[src/rtl/mult_arb_pkg.sv]
// mult_arb_pkg: shared state encoding, index-width helper and default operand width for the multiplier arbiter
package mult_arb_pkg;
  localparam int DEF_WIDTH = 32;
  typedef enum logic [1:0] {ST_IDLE, ST_CALC, ST_RESP} state_e;
  function automatic int idw(int n);
    return (n > 1) ? $clog2(n) : 1;
  endfunction
endpackage

[src/rtl/mult_arbiter_if.sv]
// mult_arbiter_if: request/response bus between client blocks and the shared multiplier arbiter
interface mult_arbiter_if import mult_arb_pkg::*; #(
  parameter int NREQ = 4,
  parameter int WIDTH = DEF_WIDTH
);
  logic [NREQ-1:0] req_valid;
  logic [NREQ-1:0] req_ready;
  logic [NREQ*WIDTH-1:0] req_a;
  logic [NREQ*WIDTH-1:0] req_b;
  logic [NREQ-1:0] resp_valid;
  logic [NREQ-1:0] resp_ready;
  logic [2*WIDTH-1:0] resp_p;
  modport master (output req_valid, req_a, req_b, resp_ready, input req_ready, resp_valid, resp_p);
  modport slave (input req_valid, req_a, req_b, resp_ready, output req_ready, resp_valid, resp_p);
endinterface

[src/rtl/MultiplierOperator.sv]
// MultiplierOperator: combinational full-width signed multiplier
module MultiplierOperator #(
  parameter int WIDTH = 32
) (
  input  logic signed [WIDTH-1:0]   A,
  input  logic signed [WIDTH-1:0]   B,
  output logic signed [2*WIDTH-1:0] P
);
  assign P = A * B;
endmodule

[src/rtl/mult_rr_pick.sv]
// mult_rr_pick: combinational round-robin picker, first set request at or above ptr modulo NREQ
module mult_rr_pick import mult_arb_pkg::*; #(
  parameter int NREQ = 4,
  localparam int IDW = idw(NREQ)
) (
  input  logic [NREQ-1:0] req_i,
  input  logic [IDW-1:0]  ptr_i,
  output logic [NREQ-1:0] grant_o,
  output logic [IDW-1:0]  gnt_id_o,
  output logic            any_o
);
  logic [NREQ-1:0] rot;
  logic [IDW:0] off;
  logic [IDW:0] sum;
  always_comb begin
    rot = NREQ'({req_i, req_i} >> ptr_i);
    off = '0;
    for (int k = NREQ - 1; k >= 0; k--) if (rot[k]) off = (IDW+1)'(k);
    sum = off + {1'b0, ptr_i};
    gnt_id_o = (sum >= (IDW+1)'(NREQ)) ? IDW'(sum - (IDW+1)'(NREQ)) : IDW'(sum);
  end
  assign any_o = |req_i;
  assign grant_o = any_o ? NREQ'(1) << gnt_id_o : '0;
endmodule

[src/rtl/mult_arbiter.sv]
// mult_arbiter: shares one signed multiplier among NREQ requesters with round-robin grants
module mult_arbiter import mult_arb_pkg::*; #(
  parameter int NREQ = 4,
  parameter int WIDTH = DEF_WIDTH
) (
  input  logic          clk,
  input  logic          rst_n,
  mult_arbiter_if.slave bus,
  output logic          busy_o,
  output logic [31:0]   ops_done_o
);
  localparam int IDW = idw(NREQ);
  state_e state_q;
  logic [IDW-1:0] ptr_q;
  logic [IDW-1:0] id_q;
  logic [IDW-1:0] gnt_id;
  logic [NREQ-1:0] grant;
  logic [NREQ-1:0] resp_valid_q;
  logic any;
  logic signed [WIDTH-1:0] a_q;
  logic signed [WIDTH-1:0] b_q;
  logic signed [WIDTH-1:0] a_arr [NREQ];
  logic signed [WIDTH-1:0] b_arr [NREQ];
  logic signed [2*WIDTH-1:0] p;
  logic signed [2*WIDTH-1:0] p_q;
  logic [31:0] ops_done_q;
  for (genvar i = 0; i < NREQ; i++) begin : g_unpack
    assign a_arr[i] = bus.req_a[i*WIDTH +: WIDTH];
    assign b_arr[i] = bus.req_b[i*WIDTH +: WIDTH];
  end
  mult_rr_pick #(.NREQ(NREQ)) u_pick (
    .req_i(bus.req_valid),
    .ptr_i(ptr_q),
    .grant_o(grant),
    .gnt_id_o(gnt_id),
    .any_o(any)
  );
  MultiplierOperator #(.WIDTH(WIDTH)) u_mul (.A(a_q), .B(b_q), .P(p));
  assign bus.req_ready = (state_q == ST_IDLE) ? grant : '0;
  assign bus.resp_valid = resp_valid_q;
  assign bus.resp_p = p_q;
  assign busy_o = state_q != ST_IDLE;
  assign ops_done_o = ops_done_q;
  always_ff @(posedge clk or negedge rst_n) begin
    if (!rst_n) begin
      state_q <= ST_IDLE;
      ptr_q <= '0;
      id_q <= '0;
      a_q <= '0;
      b_q <= '0;
      p_q <= '0;
      resp_valid_q <= '0;
      ops_done_q <= '0;
    end else begin
      case (state_q)
        ST_IDLE: if (any) begin
          a_q <= a_arr[gnt_id];
          b_q <= b_arr[gnt_id];
          id_q <= gnt_id;
          ptr_q <= (gnt_id == IDW'(NREQ - 1)) ? '0 : gnt_id + 1'b1;
          state_q <= ST_CALC;
        end
        ST_CALC: begin
          p_q <= p;
          resp_valid_q <= NREQ'(1) << id_q;
          state_q <= ST_RESP;
        end
        ST_RESP: if (bus.resp_ready[id_q]) begin
          resp_valid_q <= '0;
          ops_done_q <= ops_done_q + 32'd1;
          state_q <= ST_IDLE;
        end
        default: state_q <= ST_IDLE;
      endcase
    end
  end
endmodule

[src/flat_wrapper.sv]
// flat-port wrapper written by rule: the top's interface ports become plain ports
module mult_arbiter_flat import mult_arb_pkg::*;
#(
  parameter int NREQ = 4,
  parameter int WIDTH = DEF_WIDTH
)
  (clk, rst_n, busy_o, ops_done_o, bus_req_valid, bus_req_a, bus_req_b, bus_resp_ready, bus_req_ready, bus_resp_valid, bus_resp_p);
  mult_arbiter_if #(.NREQ(NREQ), .WIDTH(WIDTH)) bus_i ();
  input  logic clk;
  input  logic rst_n;
  output logic busy_o;
  output logic [31:0] ops_done_o;
  input wire logic [$bits(bus_i.req_valid)-1:0] bus_req_valid;
  input wire logic [$bits(bus_i.req_a)-1:0] bus_req_a;
  input wire logic [$bits(bus_i.req_b)-1:0] bus_req_b;
  input wire logic [$bits(bus_i.resp_ready)-1:0] bus_resp_ready;
  output wire logic [$bits(bus_i.req_ready)-1:0] bus_req_ready;
  output wire logic [$bits(bus_i.resp_valid)-1:0] bus_resp_valid;
  output wire logic [$bits(bus_i.resp_p)-1:0] bus_resp_p;
  assign bus_i.req_valid = bus_req_valid;
  assign bus_i.req_a = bus_req_a;
  assign bus_i.req_b = bus_req_b;
  assign bus_i.resp_ready = bus_resp_ready;
  assign bus_req_ready = bus_i.req_ready;
  assign bus_resp_valid = bus_i.resp_valid;
  assign bus_resp_p = bus_i.resp_p;
  mult_arbiter #(.NREQ(NREQ), .WIDTH(WIDTH)) u_core (.clk(clk), .rst_n(rst_n), .bus(bus_i), .busy_o(busy_o), .ops_done_o(ops_done_o));
endmodule
[config.mk]
export PLATFORM = asap7
export DESIGN_NAME = mult_arbiter_flat
export DESIGN_NICKNAME = d
export VERILOG_FILES = /design/src/rtl/mult_arb_pkg.sv /design/src/rtl/mult_arbiter_if.sv /design/src/rtl/MultiplierOperator.sv /design/src/rtl/mult_rr_pick.sv /design/src/rtl/mult_arbiter.sv /design/src/flat_wrapper.sv
export SDC_FILE = /design/constraint.sdc
export NUM_CORES = 2
export LEC_CHECK = 0
export BUFFER_PORTS_ARGS = -buffer_cell BUFx4_ASAP7_75t_R
export CAP_MARGIN = 10
export CELL_PAD_IN_SITES_DETAIL_PLACEMENT = 1
export CELL_PAD_IN_SITES_GLOBAL_PLACEMENT = 1
export CORE_MARGIN = 1
export CORE_UTILIZATION = 30
export CORNER = BC
export DETAILED_ROUTE_END_ITERATION = 8
export HOLD_SLACK_MARGIN = 10.0
export PLACE_DENSITY = 0.55
export SYNTH_ARGS = -nofsm -noshare
export SYNTH_HDL_FRONTEND = slang
export SYNTH_SLANG_ARGS = --single-unit
[constraint.sdc]
# times in ps, capacitances in fF
create_clock -name clk -period 2600 [get_ports clk]
set_input_delay 390 -clock clk [delete_from_list [all_inputs] [get_ports clk]]
set_output_delay 390 -clock clk [all_outputs]
set_load 1 [all_outputs]
## After elaboration in Yosys (flattened, before gate mapping)

Index checks and enable logic that the tools add are counted.

| word-level totals | value |
|---|---|
| register bits | 170 |
| input port bits | 266 |
| output and inout bits | 105 |
| word-level logic and storage cells | 54 |

| cells by class | value |
|---|---|
| $add $sub $neg | 4 |
| multipliers | 1 |
| $lt $le $gt $ge | 3 |
| equality and inequality tests | 5 |
| shift-type cells | 3 |
| muxes and demuxes | 21 |
| bitwise operators | 1 |
| reductions and logical operators | 8 |

Operator list:

| operator | number |
|---|---|
| 32-bit binary-select mux with 2-bit select | 2 |
| 32-bit two-way mux | 4 |
| 32-bit by 32-bit multiplier with 64-bit output | 1 |
| 32-bit by 1-bit adder with 32-bit output (second input constant) | 1 |
| 4-bit two-way mux | 3 |
| 2-bit two-way mux | 5 |
| 3-bit two-way mux | 3 |
| 4-bit case mux with 2 select lines | 1 |
| 2-bit AND reduction | 4 |
| 1-bit by 2-bit << shifter with 4-bit output (first input constant) | 2 |
| 8-bit by 2-bit >> shifter with 4-bit output | 1 |
| 3-bit greater-or-equal comparator (second input constant) | 2 |
| 2-bit case mux with 3 select lines | 1 |
| 2-bit == test (second input constant) | 2 |
| 2-bit nonzero test | 2 |
| 4-bit OR reduction | 1 |
| 3-bit by 2-bit adder with 3-bit output | 1 |
| 2-bit by 3-bit less-than comparator with 1-bit output (second input constant) | 1 |
| 2-bit NOT with 3-bit output | 1 |
| 2-bit by 1-bit adder with 2-bit output (second input constant) | 1 |
| 1-bit binary-select mux with 2-bit select | 1 |
| 2-bit by 1-bit == test with 1-bit output (second input constant) | 1 |
| 2-bit zero test | 1 |
| 2-bit by 1-bit inequality test with 1-bit output (second input constant) | 1 |
| 3 further kinds | 3 |

## Longest topological paths before layout

| depth | value |
|---|---|
| word-level depth | 12 |
| mapped depth | 34 |
| gate-level depth less buffers | 31 |

## By module

From an unflattened synthesis, not the netlist that was laid out.

| second synthesis, totals | value |
|---|---|
| cell total of the unflattened synthesis | 6,430 |
| area total of the unflattened synthesis | 677.474 um2 |

By module, submodules not included:

| module | times used | cells each | area an instance (um2) | seq. area each (um2) |
|---|---|---|---|---|
| MultiplierOperator | 1 | 5,218 | 526.761 | 0.000 |
| mult_arbiter | 1 | 1,178 | 147.258 | 64.444 |
| mult_rr_pick | 1 | 34 | 3.455 | 0.000 |

## Worst setup path before layout

No wires, ideal clock.

| timing | value |
|---|---|
| path kind | in2out |
| start | in bus_req_valid[2] |
| end | out bus_req_ready[2] |
| arrival time | 555.7 ps |
| required time | 2,210.0 ps |
| path slack | 1,654.3 ps |
| stages on the path | 8 |
| path buffers | 4 |
| cells stage by stage | BUFx2 OR3x1 AO32x1 AO21x1 BUFx2 BUFx2 BUFx2 AND3x1 |

| on the way | value |
|---|---|
| longest elaborated chain between the ends | 11 |
| elaborated cells on any way between the ends | 13 |
| classes of those cells | add/sub: 2; order compare: 1; shift: 2; mux: 7; reduce/logical: 1 |

Ends and longest elaborated chain:

| what | line | text |
|---|---|---|
| from (decl) | flat_wrapper.sv:13 | `input wire logic [$bits(bus_i.req_valid)-1:0] bus_req_valid;` |
| 8-bit by 2-bit >> shifter with 4-bit output | mult_rr_pick.sv:16 | `rot = NREQ'({req_i, req_i} >> ptr_i);` |
| 2-bit two-way mux | mult_rr_pick.sv:18 | `for (int k = NREQ - 1; k >= 0; k--) if (rot[k]) off = (IDW+1)'(k);` |
| 3-bit two-way mux (3 in series) | mult_rr_pick.sv:18 |  |
| 3-bit by 2-bit adder with 3-bit output | mult_rr_pick.sv:19 | `sum = off + {1'b0, ptr_i};` |
| 3-bit greater-or-equal comparator / 2-bit by 1-bit subtractor with 2-bit output (equally long branches) | mult_rr_pick.sv:20 | `gnt_id_o = (sum >= (IDW+1)'(NREQ)) ? IDW'(sum - (IDW+1)'(NREQ)) : IDW'(sum);` |
| 2-bit two-way mux | mult_rr_pick.sv:20 |  |
| 1-bit by 2-bit << shifter with 4-bit output | mult_rr_pick.sv:23 | `assign grant_o = any_o ? NREQ'(1) << gnt_id_o : '0;` |
| 4-bit two-way mux * | mult_rr_pick.sv:23 |  |
| 4-bit two-way mux * | mult_arbiter.sv:39 | `assign bus.req_ready = (state_q == ST_IDLE) ? grant : '0;` |
| to (decl) | flat_wrapper.sv:17 | `output wire logic [$bits(bus_i.req_ready)-1:0] bus_req_ready;` |

Mark *: on every way between the ends. The rest lies on a longest branch, timed or not.

## Worst setup path after layout

| timing | value |
|---|---|
| start | in bus_req_valid[3] |
| end | out bus_req_ready[0] |

Same word-level chain as after synthesis.

==> impl_metrics.tcl <==
set metrics [dict create \
    path_clk_slew_ps 11 \
    min_period_ps 1013 \
    min_period_over_period_pct 39.0 \
    fin_ws_ps 1587 \
    syn_area_um2 676 \
    reg2reg_depth 26 \
    clockRootBuffer "BUFx16f" \
    insertion_delay_ps 66 \
    io_buffers 370 \
    viasPerCell 6.67 \
    hold_depth 1 \
    synthCells 6409 \
    drt_iter0_drc 1161 \
    gp_congestion 0.576 \
    place_ws_ps 1582 \
    hold_ws_ps 38.5 \
    grt_pass1_vias 47200 \
    finalHoldViolCount 0 \
    clkSinkCount 170 \
    r2r-start "u_core.b_q[6]$_DFFE_PN0P_" \
    rrSetupSlack_ps 1652 \
    async_reset_ff_share_pct 100 \
    worst_ep_arrival_time_ps 623 \
    grt_pass1_wl_um 28600 \
    cts_tree "done" \
    drt-pass1-iter-count 4 \
    fp.dieW_um 49.5 \
    endpoint_kind "output port" \
    drt_drc_violations_left 0 \
    start_kind "input pin" \
    path_max_fanout 64 \
    vias 47700 \
    die_y_um 49.5 \
    finalSetupViolations 0 \
    postCtsHoldBufs 0 \
    grt_start_max_net_pins 106 \
    cts_resized 0 \
    dp_hpwl_um 15300 \
    fin_util_pct 32.4 \
    synth_seq_cells 170 \
    design.die.area_um2 2450 \
    syn_avg_cell_area_um2 0.105 \
    clock_skew_ps 12.0 \
    holdPathEnd "u_core.bus.resp_p[0]$_DFFE_PN0P_" \
    cts_buffers 17 \
    nNetsFinal 7980 \
    wl_per_cell_um 2.64 \
    n_antenna_cell 0 \
    grt_overflow 0 \
    setup_tns_ps 0 \
    grt_setup_unrepaired "false" \
    drv_slew 0 \
    clk_path_buf_depth 2 \
    min_from "u_core.bus.resp_p[0]$_DFFE_PN0P_" \
    crit_type "in -> out" \
    slew_headroom_pct 17.6 \
    synth.distinct_cells 40 \
    wl_um 18900 \
    synth_top_area_share_pct 30.9 \
    synthMostInstantiatedCell "INVx1" \
    track_usage_pct 9.49 \
    wl_m3_um 8420 \
    ios 371 \
    wl_m2_um 8210 \
    start_util_pct 30.2 \
    ys_top_cells_by_area "FAx1, INVx1, NOR2x1" \
    drv_cap 0 \
    drtAntennaViolNets 0 \
    layout-drive-gt1-share_pct 24.2 \
    core_um2 2240 \
    ys.flop_type "DFFASRHQNx1" \
    synthTopCellsByCount "INVx1, FAx1, NOR2x1, BUFx2, AO21x1" \
    cts_setup_buffers 0 \
    row_count 175 \
    n_fill_cell 13700 \
    worstReg2RegEnd "u_core.bus.resp_p[61]$_DFFE_PN0P_" \
    area_delta_synth_final_pct 7.38 \
    crit_required_ps 2210 \
    yosys_warnings 1 \
    tightest_slew_ps 264 \
    htree_levels 4 \
    ys_seq_area_share_pct 9.54 \
    yosysTopAreaCell "FAx1" \
    status "finished clean" \
    wl_m4_um 2100 \
    max_freq_ghz 0.987 \
    hold_class "reg -> reg" \
]
[cell type report]
cell class	count	area [um2]	share of cell area (%)
clock buffer	22	8.43	1.16
sequential	170	64.4	8.88
timing repair buffer	450	45.7	6.30
clock inverter	10	1.72	0.237
tie	170	7.44	1.02
inverter	2046	89.5	12.3
tap	438	12.8	1.76
multi-input combinational	3835	496	68.3
[metrics by stage]
step	area, um2	std cells
CTS	726	7141
global placement	715	7108
detailed placement	716	7109
floorplan	683	6578
finish	726	7141
global route	726	7141
[worst max-delay path, cell delays in order]
cell and delay, ps:
BUFx4 19, INVx1 11, AO22x1 17, AO32x1 23
AO21x2 36, BUFx3 59, AND3x1 33, BUFx4 20
[layout by cell type (no fill, tap or decap), types with 17 or more instances in the layout]
master and n:
AND2x2 272, MAJx2 119, INVx1 2046, DFFASRHQNx1 170, TIEHIx1 170, OR3x1 69, OR2x2 184, OA21x2 147
AND3x1 42, NOR2x1 999, XOR2x2 129, BUFx3 66, XNOR2x2 219, OR4x1 19, BUFx4 370, NAND2x1 97
AO21x1 310, OAI21x1 58, OA211x2 62, AOI21x1 17, FAx1 1024
[worst max path at each step]
stage | from | to | slack, ps
after global routing | bus_req_valid[3] | bus_req_ready[0] | 1574
after CTS | bus_req_valid[3] | bus_req_ready[0] | 1582
final | bus_req_valid[3] | bus_req_ready[0] | 1587
after global placement | bus_req_valid[3] | bus_req_ready[0] | 1579
after detailed placement | bus_req_valid[3] | bus_req_ready[0] | 1582
after floorplan | bus_req_valid[2] | bus_req_ready[2] | 1654
[registers in the layout, indices dropped and copies added, names as in the netlist]
signal                 cells
u_core.bus.resp_p         64
u_core.a_q                32
u_core.b_q                32
u_core.ops_done_o         32
u_core.bus.resp_valid      4
u_core.id_q                2
u_core.ptr_q               2
u_core.state_q             2
[cell families (layout without fill, tap and decap cells)]
group	after synthesis	after routing	share of synthesized area, %
other	1	170	0.00647
and+or+nand+nor	1716	1716	22.4
buffers and inverters	2403	2528	17.1
xor gates and xnor gates	349	349	8.28
adders and majority gates	1143	1143	33.2
DFF	170	170	9.54
AOI/OAI and AO/OA	627	627	9.38
[routing by layer]
layer	vias to the layer above	part of all wire (%)	global-route usage, %
M7	-	0	0
M6	0	0	0
M5	0	0.75	0.766
M4	109	11	3.88
M3	2234	45	17.4
M2	29000	43	24.6
M1	16300	-	-
Power is left out: the tool's default activity adds up to more than one toggle a clock period on the data nets, which glitch-free logic cannot reach.
